==> config.mk <==
export PLATFORM = ihp-sg13g2
export DESIGN_NAME = obstacle_spawn_scheduler_flat
export DESIGN_NICKNAME = d
export VERILOG_FILES = /design/src/rtl/obstacle_spawn_scheduler_if.sv /design/src/rtl/obstacle_spawn_scheduler.sv /design/src/flat_wrapper.sv
export SDC_FILE = /design/constraint.sdc
export NUM_CORES = 1
export LEC_CHECK = 0
export ABC_AREA = 1
export BUFFER_PORTS_ARGS = -buffer_cell sg13g2_buf_4
export CAP_MARGIN = 10
export CORE_ASPECT_RATIO = 0.8
export CORE_UTILIZATION = 25
export DETAILED_ROUTE_END_ITERATION = 10
export HOLD_SLACK_MARGIN = 0.03
export MAX_ROUTING_LAYER = Metal4
export PLACE_DENSITY_LB_ADDON = 0.15
export SKIP_LAST_GASP = 1
export SLEW_MARGIN = 20
export SYNTH_ARGS = -nofsm -noshare
export SYNTH_HDL_FRONTEND = slang
export SYNTH_SLANG_ARGS = --single-unit
==> constraint.sdc <==
create_clock -name clk -period 2.13 [get_ports clk]
set_input_delay 0.1065 -clock clk [delete_from_list [all_inputs] [get_ports clk]]
set_output_delay 0.1065 -clock clk [all_outputs]
set_load 0.005 [all_outputs]
==> src/rtl/obstacle_spawn_scheduler_if.sv <==
// Control/status bundle between the game sequencer, the obstacle datapath and the
// spawn scheduler. The scheduler sits on the slave side.
interface obstacle_spawn_scheduler_if;
  logic        frame_tick;
  logic [1:0]  game_state;
  logic [2:0]  slot_busy;
  logic [2:0]  slot_release;
  logic [3:0]  obs_sel_1;
  logic [3:0]  obs_sel_2;
  logic [3:0]  obs_sel_3;
  logic [15:0] spawn_count;
  logic [1:0]  sched_state;

  modport master (
    output frame_tick,
    output game_state,
    output slot_busy,
    input  slot_release,
    input  obs_sel_1,
    input  obs_sel_2,
    input  obs_sel_3,
    input  spawn_count,
    input  sched_state
  );

  modport slave (
    input  frame_tick,
    input  game_state,
    input  slot_busy,
    output slot_release,
    output obs_sel_1,
    output obs_sel_2,
    output obs_sel_3,
    output spawn_count,
    output sched_state
  );
endinterface

==> src/rtl/obstacle_spawn_scheduler.sv <==
// Frame-paced obstacle launcher: a free-running LFSR picks obstacle types and gap lengths,
// releasing one of three slots at a time. Parameters must keep MIN_GAP + 15*GAP_STEP <= 255.
module obstacle_spawn_scheduler #(
  parameter int unsigned MIN_GAP     = 40,
  parameter int unsigned GAP_STEP    = 4,
  parameter int unsigned FIRST_DELAY = 20,
  parameter logic [15:0] SEED        = 16'hACE1
) (
  input  logic                        clk,
  input  logic                        rst,
  obstacle_spawn_scheduler_if.slave   bus
);

  typedef enum logic [1:0] {
    ST_IDLE = 2'b00,
    ST_RUN  = 2'b01,
    ST_HALT = 2'b10
  } state_t;

  localparam logic [7:0] MIN_GAP_C     = 8'(MIN_GAP);
  localparam logic [7:0] GAP_STEP_C    = 8'(GAP_STEP);
  localparam logic [7:0] FIRST_DELAY_C = 8'(FIRST_DELAY);

  // Shift-right Fibonacci form: bits 0,2,3,5 are taps 16,14,13,11.
  function automatic logic [15:0] lfsr_step(input logic [15:0] v);
    logic fb;
    fb = v[0] ^ v[2] ^ v[3] ^ v[5];
    return {fb, v[15:1]};
  endfunction

  function automatic logic [3:0] mod6(input logic [3:0] v);
    logic [3:0] r;
    case (v)
      4'd0, 4'd6, 4'd12: r = 4'd0;
      4'd1, 4'd7, 4'd13: r = 4'd1;
      4'd2, 4'd8, 4'd14: r = 4'd2;
      4'd3, 4'd9, 4'd15: r = 4'd3;
      4'd4, 4'd10:       r = 4'd4;
      4'd5, 4'd11:       r = 4'd5;
      default:           r = 4'd0;
    endcase
    return r;
  endfunction

  function automatic logic [2:0] lowest_free(input logic [2:0] free);
    logic [2:0] r;
    if (free[0]) begin
      r = 3'b001;
    end else if (free[1]) begin
      r = 3'b010;
    end else if (free[2]) begin
      r = 3'b100;
    end else begin
      r = 3'b000;
    end
    return r;
  endfunction

  state_t      state_r;
  state_t      next_state_s;
  logic [15:0] lfsr_r;
  logic [7:0]  gap_cnt_r;
  logic [2:0]  pending_r;
  logic [2:0]  release_r;
  logic [3:0]  obs_sel_1_r;
  logic [3:0]  obs_sel_2_r;
  logic [3:0]  obs_sel_3_r;
  logic [15:0] spawn_count_r;

  logic [2:0]  free_s;
  logic [2:0]  pick_s;
  logic        tick_run_s;
  logic [7:0]  gap_next_s;
  logic [2:0]  pend_next_s;
  logic [2:0]  rel_next_s;
  logic [15:0] spawn_next_s;
  logic [3:0]  sel_val_s;

  // FSM state register
  always_ff @(posedge clk) begin
    if (rst) begin
      state_r <= ST_IDLE;
    end else begin
      state_r <= next_state_s;
    end
  end

  // FSM next-state decode from the game sequencer state
  always_comb begin
    next_state_s = state_r;
    case (state_r)
      ST_IDLE: begin
        if (bus.game_state == 2'b01) begin
          next_state_s = ST_RUN;
        end else begin
          next_state_s = ST_IDLE;
        end
      end
      ST_RUN: begin
        case (bus.game_state)
          2'b00:   next_state_s = ST_IDLE;
          2'b01:   next_state_s = ST_RUN;
          default: next_state_s = ST_HALT;
        endcase
      end
      ST_HALT: begin
        if (bus.game_state == 2'b00) begin
          next_state_s = ST_IDLE;
        end else begin
          next_state_s = ST_HALT;
        end
      end
      default: next_state_s = ST_IDLE;
    endcase
  end

  // FSM outputs: next values of gap counter, pending flags, release and spawn count
  always_comb begin
    free_s       = ~bus.slot_busy & ~pending_r;
    pick_s       = lowest_free(free_s);
    sel_val_s    = mod6(lfsr_r[3:0]);
    tick_run_s   = 1'b0;
    gap_next_s   = gap_cnt_r;
    pend_next_s  = pending_r;
    rel_next_s   = 3'b000;
    spawn_next_s = spawn_count_r;
    case (state_r)
      ST_IDLE: begin
        gap_next_s   = FIRST_DELAY_C;
        pend_next_s  = 3'b000;
        spawn_next_s = 16'd0;
      end
      ST_RUN: begin
        // A tick arriving on the same edge as leaving RUN is dropped.
        if (next_state_s == ST_RUN) begin
          tick_run_s = bus.frame_tick;
        end else begin
          tick_run_s = 1'b0;
        end
        pend_next_s = pending_r & ~bus.slot_busy;
        if (tick_run_s) begin
          if (gap_cnt_r != 8'd0) begin
            gap_next_s = gap_cnt_r - 8'd1;
          end else if (pick_s != 3'b000) begin
            rel_next_s  = pick_s;
            pend_next_s = (pending_r & ~bus.slot_busy) | pick_s;
            gap_next_s  = MIN_GAP_C + ({4'd0, lfsr_r[7:4]} * GAP_STEP_C);
            if (spawn_count_r == 16'hFFFF) begin
              spawn_next_s = spawn_count_r;
            end else begin
              spawn_next_s = spawn_count_r + 16'd1;
            end
          end else begin
            gap_next_s = 8'd0;
          end
        end else begin
          gap_next_s = gap_cnt_r;
        end
      end
      ST_HALT: begin
        gap_next_s   = gap_cnt_r;
        pend_next_s  = pending_r;
        spawn_next_s = spawn_count_r;
      end
      default: begin
        gap_next_s   = FIRST_DELAY_C;
        pend_next_s  = 3'b000;
        spawn_next_s = 16'd0;
      end
    endcase
  end

  // Free-running LFSR, advancing in every state
  always_ff @(posedge clk) begin
    if (rst) begin
      lfsr_r <= SEED;
    end else begin
      lfsr_r <= lfsr_step(lfsr_r);
    end
  end

  // Scheduler datapath registers
  always_ff @(posedge clk) begin
    if (rst) begin
      gap_cnt_r     <= FIRST_DELAY_C;
      pending_r     <= 3'b000;
      release_r     <= 3'b000;
      spawn_count_r <= 16'd0;
      obs_sel_1_r   <= 4'd0;
      obs_sel_2_r   <= 4'd0;
      obs_sel_3_r   <= 4'd0;
    end else begin
      gap_cnt_r     <= gap_next_s;
      pending_r     <= pend_next_s;
      release_r     <= rel_next_s;
      spawn_count_r <= spawn_next_s;
      obs_sel_1_r   <= rel_next_s[0] ? sel_val_s : obs_sel_1_r;
      obs_sel_2_r   <= rel_next_s[1] ? sel_val_s : obs_sel_2_r;
      obs_sel_3_r   <= rel_next_s[2] ? sel_val_s : obs_sel_3_r;
    end
  end

  assign bus.slot_release = release_r;
  assign bus.obs_sel_1    = obs_sel_1_r;
  assign bus.obs_sel_2    = obs_sel_2_r;
  assign bus.obs_sel_3    = obs_sel_3_r;
  assign bus.spawn_count  = spawn_count_r;
  assign bus.sched_state  = state_r;

endmodule

==> src/flat_wrapper.sv <==
// flat-port wrapper written by rule: the top's interface ports become plain ports
module obstacle_spawn_scheduler_flat 
#(
  parameter int unsigned MIN_GAP     = 40,
  parameter int unsigned GAP_STEP    = 4,
  parameter int unsigned FIRST_DELAY = 20,
  parameter logic [15:0] SEED        = 16'hACE1
)
  (clk, rst, bus_frame_tick, bus_game_state, bus_slot_busy, bus_slot_release, bus_obs_sel_1, bus_obs_sel_2, bus_obs_sel_3, bus_spawn_count, bus_sched_state);
  obstacle_spawn_scheduler_if bus_i ();
  input  logic clk;
  input  logic rst;
  input wire logic [$bits(bus_i.frame_tick)-1:0] bus_frame_tick;
  input wire logic [$bits(bus_i.game_state)-1:0] bus_game_state;
  input wire logic [$bits(bus_i.slot_busy)-1:0] bus_slot_busy;
  output wire logic [$bits(bus_i.slot_release)-1:0] bus_slot_release;
  output wire logic [$bits(bus_i.obs_sel_1)-1:0] bus_obs_sel_1;
  output wire logic [$bits(bus_i.obs_sel_2)-1:0] bus_obs_sel_2;
  output wire logic [$bits(bus_i.obs_sel_3)-1:0] bus_obs_sel_3;
  output wire logic [$bits(bus_i.spawn_count)-1:0] bus_spawn_count;
  output wire logic [$bits(bus_i.sched_state)-1:0] bus_sched_state;
  assign bus_i.frame_tick = bus_frame_tick;
  assign bus_i.game_state = bus_game_state;
  assign bus_i.slot_busy = bus_slot_busy;
  assign bus_slot_release = bus_i.slot_release;
  assign bus_obs_sel_1 = bus_i.obs_sel_1;
  assign bus_obs_sel_2 = bus_i.obs_sel_2;
  assign bus_obs_sel_3 = bus_i.obs_sel_3;
  assign bus_spawn_count = bus_i.spawn_count;
  assign bus_sched_state = bus_i.sched_state;
  obstacle_spawn_scheduler #(.MIN_GAP(MIN_GAP), .GAP_STEP(GAP_STEP), .FIRST_DELAY(FIRST_DELAY), .SEED(SEED)) u_core (.clk(clk), .rst(rst), .bus(bus_i));
endmodule
==> results of run 1 <==
-- layout by cell type (no fill, tap or decap), types with 2 or more instances in the layout --
master         instances
inv_1                 53
and2_1                 3
nand2_2                4
nand2b_1              14
nor3_1                 6
nand2_1               23
nand3_1               22
nor2_1                31
buf_4                 39
nand4_1                2
o21ai_1               24
a21oi_1               43
buf_16                16
nor2b_1                6
nor3_2                 4
tiehi                 59
tielo                  3
dlygate4sd3_1          4
dfrbpq_1              59
buf_1                 19
xor2_1                 2
xnor2_1                5
a21oi_2               11
and3_1                 2
-- registers in the layout, summed over array words and instances, names as in the netlist, 3 cells and up --
register and flops:
u_core.bus.slot_release 3, u_core.bus.obs_sel_1 3, u_core.lfsr_r 16, u_core.bus.obs_sel_2 3, u_core.bus.spawn_count 16, u_core.gap_cnt_r 8, u_core.bus.obs_sel_3 3, u_core.pending_r 3
-- logic make-up after synthesis --
kind of cell	after synthesis	synth area share, %
other cells	2	0.280
xor+xnor	7	1.96
simple gates	118	19.7
flops	59	55.7
buf+inv	60	7.07
compound gates	80	15.3
-- per-layer routing --
layer / GRT usage (%) / wire length (um)
Metal2: 9.86 / 4750
Metal4: 0 / 68
Metal3: 7.15 / 4570
Metal5: - / 0
-- what timing repair did --
item / in CTS / in global routing
hold buffers: 4 / 0
gates resized for setup: 0 / 1
setup buffers: 0 / 2
endpoints found under the hold margin: 4 / 0
setup endpoints to repair: 0 / 11
-- power by group through the flow --
stage                     combinational (mW)  clock, mW  sequential (mW)
after floorplan                       0.0894          0             1.56
after global placement                 0.138          0             1.56
after detailed placement               0.137          0             1.56
after CTS                              0.143       1.59             1.55
after global routing                   0.163       1.63             1.55
final                                  0.143       1.55             1.55
-- layout make-up --
type / instances / share of cell area, %
Inverter: 48 / 3.70
Tie cell: 62 / 6.36
Clock buffer: 17 / 10.6
Clock inverter: 5 / 0.385
Multi-Input combinational cell: 205 / 27.1
Sequential cell: 59 / 40.9
Timing Repair Buffer: 63 / 11.0
-- critical path: stages, from the launching register on --
cell	delay, ns
dfrbpq_1	0.22
nand2_2	0.10
nor3_2	0.15
nand4_1	0.17
nor3_2	0.12
nand4_1	0.18
nor3_2	0.16
nand3_1	0.10
nand2_1	0.06
nand2_2	0.10
buf_1	0.14
buf_2	0.15
a21oi_1	0.11
a21oi_2	0.04
-- stage by stage --
| step | hold slack (ns) | utilization, % | area (sq um) |
|---|---|---|---|
| after detailed placement | 0.250 | 31.0 | 6210 |
| final | 0.0577 | 35.4 | 7070 |
| after global routing | 0.0544 | 35.4 | 7070 |
| after CTS | 0.0524 | 35.2 | 7050 |
| after floorplan | 0.168 | - | 5620 |
| after global placement | 0.249 | 31.0 | 6210 |
-- final timing paths --
path	from	end	slack (ns)	depth (start not counted)
worst max-delay path	u_core.bus.spawn_count[1]$_SDFFE_PP0P_	u_core.bus.spawn_count[7]$_SDFFE_PP0P_	0.22	13
worst min-delay path	bus_slot_busy[0]	u_core.pending_r[0]$_SDFFE_PP0N_	0.06	4
worst max register to register	u_core.bus.spawn_count[1]$_SDFFE_PP0P_	u_core.bus.spawn_count[7]$_SDFFE_PP0P_	0.22	13
worst min register to register	u_core.lfsr_r[15]$_SDFF_PP1_	u_core.lfsr_r[14]$_SDFF_PP0_	0.26	1
==> run metrics, run 1 <==
register area share after synthesis 55.7%; Port Buf Inserts 37; Max-cap violations 0; RePlAce Congestion 0.602; Area Growth Syn to Fin 36.4%; Non-Filler Instances 459; share of layout cells above drive strength 1 16.6%; post-route ant nets 0; first-pass GRT wire length 15.0 mm; Remaining DRCs 0; Main synth FF type dfrbpq_1; max-fanout violation count 1; post-synth top area cell dfrbpq_1; Period minus WS final 1.91 ns; count leader, synth dfrbpq_1; initial antenna violation count 0; P_sw 523 uW; tap cells 0; top-area cell type share of the netlist area 55.7%; syn avg cell area 15.9 sq um; Netlist cell types 26; FF+latch count, synth 59; final hold violation count 0; CP endpoint kind flip-flop; Peak Freq 523 MHz; post-synthesis cell area 5190 sq um; Ports 41; Worst EP required 2.30 ns; die area 32100 sq um; pwr dens 459 nW/um^2; DRT iter0 DRCs 60; Final nets 464; vias in the first global route 2473; unrepaired setup endpoints after global routing no; Final Setup Violations 0; Die Span X 196 um; Pre-Repair DR Iteration Count 4; Multi-input gate area 1910 sq um; failing checks fanout limit; Max FO, Critical Path 8; status finished with violations; Clock Latency Late Sink 0.29 ns; area of the core 20000 sq um; critical path class reg -> reg; CP arrival 2.08 ns; largest net degree at the start of global routing 17; Yosys warnings 1; sequential share of power 47.8%; DR vias 2317; relative slew slack 89.1%; power share of the combinational group 4.4%; DP Worst Slack 0.154 ns; clock tree buffer depth 2; hpwl dp 7.17 mm; Reg area 2890 sq um; number of placed cells counting well taps 431; Ant. Diodes 0; Leakage 850 nW; Post-Synthesis Cells 326; TNS Setup 0 ns; top cells by count, synth dfrbpq_1, inv_1, a21oi_1; H-tree Lvls 4; pins over their slew limit 0; gr ovfl total 0; filler cell count 1305; drt total wl 9.38 mm; via/cell ratio 5.05; TritonCTS clock tree built; maximum vdd drop 0.0119 V; worst slew pin tran 0.273 ns; Std-Cell Rows 33; gr usage total 5.82%; DR WL/cell 20.4 um; Clock power frac 47.8%; skew final 0.00382 ns; P_int 2.72 mW; Final Cycle Share 89.8%; fraction of power spent switching nets 16.1%; Die Span Y 164 um; clk sink count 59; final setup margin 0.218 ns; Power, Total 3.25 mW; largest cells by area after synthesis dfrbpq_1, a21oi_1, inv_1; initial cell density of the core 25.9%; CTS buffer count 17; Clock transition at path regs 0.03 ns; Root Buffer buf_8; crit path launch type flip-flop; worst hold path type in -> reg
No activity file was read; power rests on OpenSTA's default activity.
==> inputs of run 2 (changes only) <==
--- a/config.mk
+++ b/config.mk
@@ -5,7 +5,6 @@
 export SDC_FILE = /design/constraint.sdc
 export NUM_CORES = 1
 export LEC_CHECK = 0
-export ABC_AREA = 1
 export BUFFER_PORTS_ARGS = -buffer_cell sg13g2_buf_4
 export CAP_MARGIN = 10
 export CORE_ASPECT_RATIO = 0.8
==> run 2 against run 1 <==
Effect of this change: the flow still finishes with violations (fanout limit); sequential cell count stayed put; core utilization shrank 0.81 points; via count barely moved; worst hold slack better by 0.0063 ns; first-iteration DRC count is 3.3% higher; largest cell class unchanged; critical endpoint is now u_core.bus.spawn_count[5]$_SDFFE_PP0P_; critical path depth fell by 6; power fell by 2.9%; register-to-register slack better by 0.16 ns; critical path type unchanged; clock power barely moved.
==> run metrics, run 2 <==
status finished with violations; failing checks fanout limit; unrepaired setup endpoints after global routing no; critical path class reg -> reg; relative slew slack 85.1%; setup bufs post-CTS 0; Netlist cell types 35; Pre-Repair DR Iteration Count 4; H-tree Lvls 4; Std-Cell Rows 33; Leakage 857 nW; clock tree buffer depth 2; WL Metal3 4.36 mm; post-cts sizing count 0; CTS buffer count 17; Root Buffer buf_8; compound-gate portion of the synthesized area 14.2%; top-area cell type share of the netlist area 55.8%; Metal2 WL 5.05 mm; pwr dens 456 nW/um^2; CP endpoint kind flip-flop; XOR/XNOR Fraction of Synth Area 1.40%; register area share after synthesis 55.8%; worst slew pin tran 0.374 ns; Period minus WS final 1.75 ns; Worst EP required 2.29 ns; Clock Latency Late Sink 0.29 ns; Remaining DRCs 0; Max FO, Critical Path 8; TNS Setup 0 ns; Final Setup Violations 0; first-pass GRT wire length 15.2 mm; initial cell density of the core 25.9%; vias in the first global route 2472; Clock transition at path regs 0.03 ns; Area Growth Syn to Fin 33.3%; CP arrival 1.92 ns; Metal4 routed WL 26 um; post-synthesis cell area 5180 sq um; post-synthesis mux area share 0.350%; worst hold path type in -> reg; filler cell count 1310; Max-cap violations 0; Main synth FF type dfrbpq_1; post-synth top area cell dfrbpq_1; most frequent cells in the layout dfrbpq_1, tiehi, o21ai_1, buf_4, a21oi_1; final hold violation count 0; RePlAce Congestion 0.559; Final Cycle Share 82.2%; Port Buf Inserts 37; clk sink count 59; gr usage total 5.95%; largest net degree at the start of global routing 17; pins over their slew limit 0; count leader, synth dfrbpq_1; FF+latch count, synth 59; initial antenna violation count 0; Die Span Y 164 um; post-route ant nets 0; max-fanout violation count 1; Ant. Diodes 0; die area 32100 sq um; Peak Freq 571 MHz; area of the core 20000 sq um; Yosys warnings 1; TritonCTS clock tree built; maximum vdd drop 0.0177 V; tap cells 0; Final nets 431; top cells by count, synth dfrbpq_1, o21ai_1, a21oi_1; hold_ws 0.0640 ns; share of layout cells above drive strength 1 14.1%; via/cell ratio 5.44; hpwl dp 7.14 mm; gr ovfl total 0; DRT iter0 DRCs 62; DR vias 2319; Ports 41; Die Span X 196 um; drt total wl 9.43 mm; largest family of logic cells by synthesized area simple AND/OR/NAND/NOR gates; largest cells by area after synthesis dfrbpq_1, o21ai_1, a21oi_1; syn avg cell area 16.9 sq um; DR WL/cell 22.1 um; Simple-Gate Fraction of Synth Area 24.2%; skew final 0.00389 ns; crit path launch type flip-flop; Post-Synthesis Cells 307
run 2: cell count changes after synthesis, moves of 4 or more:
cell,previous run,this run
nand2_2,4,0
o21ai_1,24,37
a21oi_2,11,3
nor3_1,6,10
a21oi_1,43,30
or2_1,0,9
inv_1,48,5
nand2_1,23,27
nor2b_1,6,14
run 2: kinds of logic after synthesis:
family	Yosys count
xor gates and xnor gates	5
muxes	1
buffers and inverters	21
and+or+nand+nor	142
DFF	59
other	2
AOI/OAI and AO/OA	77
run 2: area by class of cell:
cell class	count	area (sq um)	area share, %
tie cells	62	450	6.51
clock buffers	17	749	10.8
flip-flops and latches	59	2890	41.8
multi-input cells	225	2080	30.2
repair buffers	53	680	9.85
inverters	5	27.2	0.394
clock inverters	5	27.2	0.394
run 2: worst max-delay path: stages (launching register included):
cell and delay (ns):
dfrbpq_1 0.26, nand4_1 0.29, nor4_2 0.26, nand3_1 0.26, a21oi_2 0.25, buf_1 0.18
o21ai_1 0.09, o21ai_1 0.04
run 2: power by group:
group          internal, mW  switching (mW)  total [mW]
registers              1.51          0.0105        1.52
clock network          1.13           0.419        1.55
logic                0.0353          0.0499      0.0853
total                  2.67           0.480        3.15
run 2: what timing repair did:
item | CTS | global route
setup endpoints to repair | 0 | 0
hold buffers | 3 | 0
hold endpoints to repair | 5 | 0
run 2: metrics by stage:
step | instances | instance area (sq um) | setup WS (ns) | utilization [%] | total power [mW]
after floorplan | 367 | 5620 | 0.768 | - | 1.59
after global placement | 401 | 6080 | 0.500 | 30.4 | 1.62
after detailed placement | 401 | 6080 | 0.395 | 30.4 | 1.61
after CTS | 426 | 6910 | 0.380 | 34.5 | 3.18
after global routing | 426 | 6910 | 0.172 | 34.5 | 3.25
final | 426 | 6910 | 0.379 | 34.5 | 3.15
run 2: routing by layer:
metal / part of all wire, % / GRT usage [%]
Metal2: 54 / 10.2
Metal3: 46 / 7.18
Metal5: 0 / -
Metal4: 0.28 / 0
run 2: path summary, 6_finish.rpt:
| kind | startpoint | slack, ns | cells after the start | to |
|---|---|---|---|---|
| min reg2reg | u_core.lfsr_r[10]$_SDFF_PP1_ | 0.26 | 1 | u_core.lfsr_r[9]$_SDFF_PP0_ |
| max | u_core.bus.spawn_count[2]$_SDFFE_PP0P_ | 0.38 | 7 | u_core.bus.spawn_count[5]$_SDFFE_PP0P_ |
| max reg2reg | u_core.bus.spawn_count[2]$_SDFFE_PP0P_ | 0.38 | 7 | u_core.bus.spawn_count[5]$_SDFFE_PP0P_ |
| min | bus_slot_busy[0] | 0.06 | 4 | u_core.pending_r[0]$_SDFFE_PP0N_ |
==> inputs of run 3 (changes only) <==
==> constraint.sdc (replaced) <==
create_clock -name clk -period 1.6 [get_ports clk]
set_input_delay 0.08 -clock clk [delete_from_list [all_inputs] [get_ports clk]]
set_output_delay 0.08 -clock clk [all_outputs]
set_load 0.005 [all_outputs]
==> run 3 against run 2 <==
Effect of this change: power is 34% higher; global-route usage is 0.38 points higher; non-clock buffer count is 18 higher; the run still ends with fanout limit unresolved; combinational power is 41% higher; clock-buffer cell count stayed put.
==> run metrics, run 3 (synthesized netlist as in run 2, its figures left out) <==
post-route ant nets 0; worst slew pin tran 0.434 ns; sequential share of power 48.0%; initial cell density of the core 25.9%; worst reg2reg path depth 8; clock tree buffer depth 2; DR vias 2397; CP arrival 1.59 ns; DP Worst Slack 0.161 ns; DRT iter0 DRCs 76; unrepaired setup endpoints after global routing no; first-pass GRT wire length 16.2 mm; Remaining DRCs 0; Power, Total 4.21 mW; DR WL/cell 21.9 um; Hold Path Depth 4; status finished with violations; largest net degree at the start of global routing 17; die area 32100 sq um; failing checks fanout limit; clk sink count 59; post-cts sizing count 0; tap cells 0; pins over their slew limit 0; H-tree Lvls 4; relative slew slack 82.7%; Clock Latency Late Sink 0.29 ns; Final nets 449; fraction of power spent switching nets 15.4%; crit path launch type flip-flop; initial antenna violation count 0; vias in the first global route 2618; reg-to-reg startpoint u_core.gap_cnt_r[0]$_SDFFE_PP0P_; Ports 41; pwr dens 596 nW/um^2; Clock power frac 49.1%; maximum vdd drop 0.00860 V; Die Span X 196 um; P_sw 650 uW; Period minus WS final 1.42 ns; share of layout cells above drive strength 1 14.0%; RePlAce Congestion 0.555; hpwl dp 7.44 mm; Area Growth Syn to Fin 36.6%; Pre-Repair DR Iteration Count 4; final hold violation count 0; area of the core 20000 sq um; P_int 3.56 mW; TritonCTS clock tree built; Final Setup Violations 0; worst hold path type in -> reg; Clock transition at path regs 0.03 ns; Ant. Diodes 0; gr ovfl total 0; Max FO, Critical Path 7; Root Buffer buf_8; drt total wl 9.71 mm; CP endpoint kind flip-flop; via/cell ratio 5.40; critical path class reg -> reg; Std-Cell Rows 33; skew final 0.00509 ns; Max-cap violations 0; CTS buffer count 17; Reg area 2890 sq um; power share of the combinational group 2.8%; max-fanout violation count 1; Worst EP required 1.77 ns; TNS Setup 0 ns; Crit. Startpoint u_core.gap_cnt_r[0]$_SDFFE_PP0P_; Final Cycle Share 89.0%; most frequent cells in the layout dfrbpq_1, tiehi, o21ai_1, buf_4, a21oi_1; gr usage total 6.32%; filler cell count 1305; Peak Freq 702 MHz; Multi-input gate area 2080 sq um; hold path start bus_slot_busy[1]; Leakage 847 nW; Die Span Y 164 um; Port Buf Inserts 37; final setup margin 0.176 ns
==> run 3: area by class of cell <==
| cell class | instances | area share, % |
|---|---|---|
| timing repair buffer | 71 | 12.0 |
| tie | 62 | 6.36 |
| multi-input combinational | 225 | 29.5 |
| inverter | 5 | 0.385 |
| clock buffer | 17 | 10.6 |
| clock inverter | 5 | 0.385 |
| sequential | 59 | 40.8 |
==> run 3: power by group through the flow <==
stage               Clock (mW)  Combinational [mW]  Sequential, mW
global placement             0               0.112            2.04
floorplan                    0              0.0802            2.04
global route              2.19               0.137            2.03
detailed placement           0               0.112            2.04
finish                    2.07               0.120            2.02
CTS                       2.12               0.120            2.02
==> run 3: metal layers <==
metal | vias up | wire, um | GRT usage, %
Metal2 | 1064 | 5010 | 10.7
Metal5 | - | 0 | -
Metal3 | 17 | 4640 | 7.75
Metal4 | 0 | 60 | 0
Metal1 | 1316 | - | -
==> run 3: metrics by stage <==
stage | utilization [%] | instance area (sq um) | cells | hold WS, ns
detailed placement | 31.1 | 6210 | 416 | 0.248
CTS | 35.3 | 7070 | 443 | 0.0301
global placement | 31.1 | 6210 | 416 | 0.251
global route | 35.4 | 7080 | 444 | 0.0403
floorplan | - | 5620 | 367 | 0.140
finish | 35.4 | 7080 | 444 | 0.0498
==> run 3: worst max-delay path, stage by stage, from the launching register on <==
cell,delay [ns]
dfrbpq_1,0.21
nor3_2,0.17
nand3_1,0.19
buf_1,0.13
nor3_1,0.16
a21oi_2,0.09
buf_1,0.15
o21ai_1,0.13
o21ai_1,0.06
==> run 3: timing repair <==
action,4_1_cts,5_1_grt
setup buffers,0,1
endpoints found under the setup margin,0,3
hold buffers,5,0
hold endpoints to repair,6,0
==> run 3: path summary, 6_finish.rpt <==
check,endpoint,slack [ns]
worst min-delay path,u_core.pending_r[1]$_SDFFE_PP0N_,0.05
worst min register to register,u_core.lfsr_r[9]$_SDFF_PP0_,0.26
worst max register to register,u_core.bus.spawn_count[13]$_SDFFE_PP0P_,0.18
worst max-delay path,u_core.bus.spawn_count[13]$_SDFFE_PP0P_,0.18
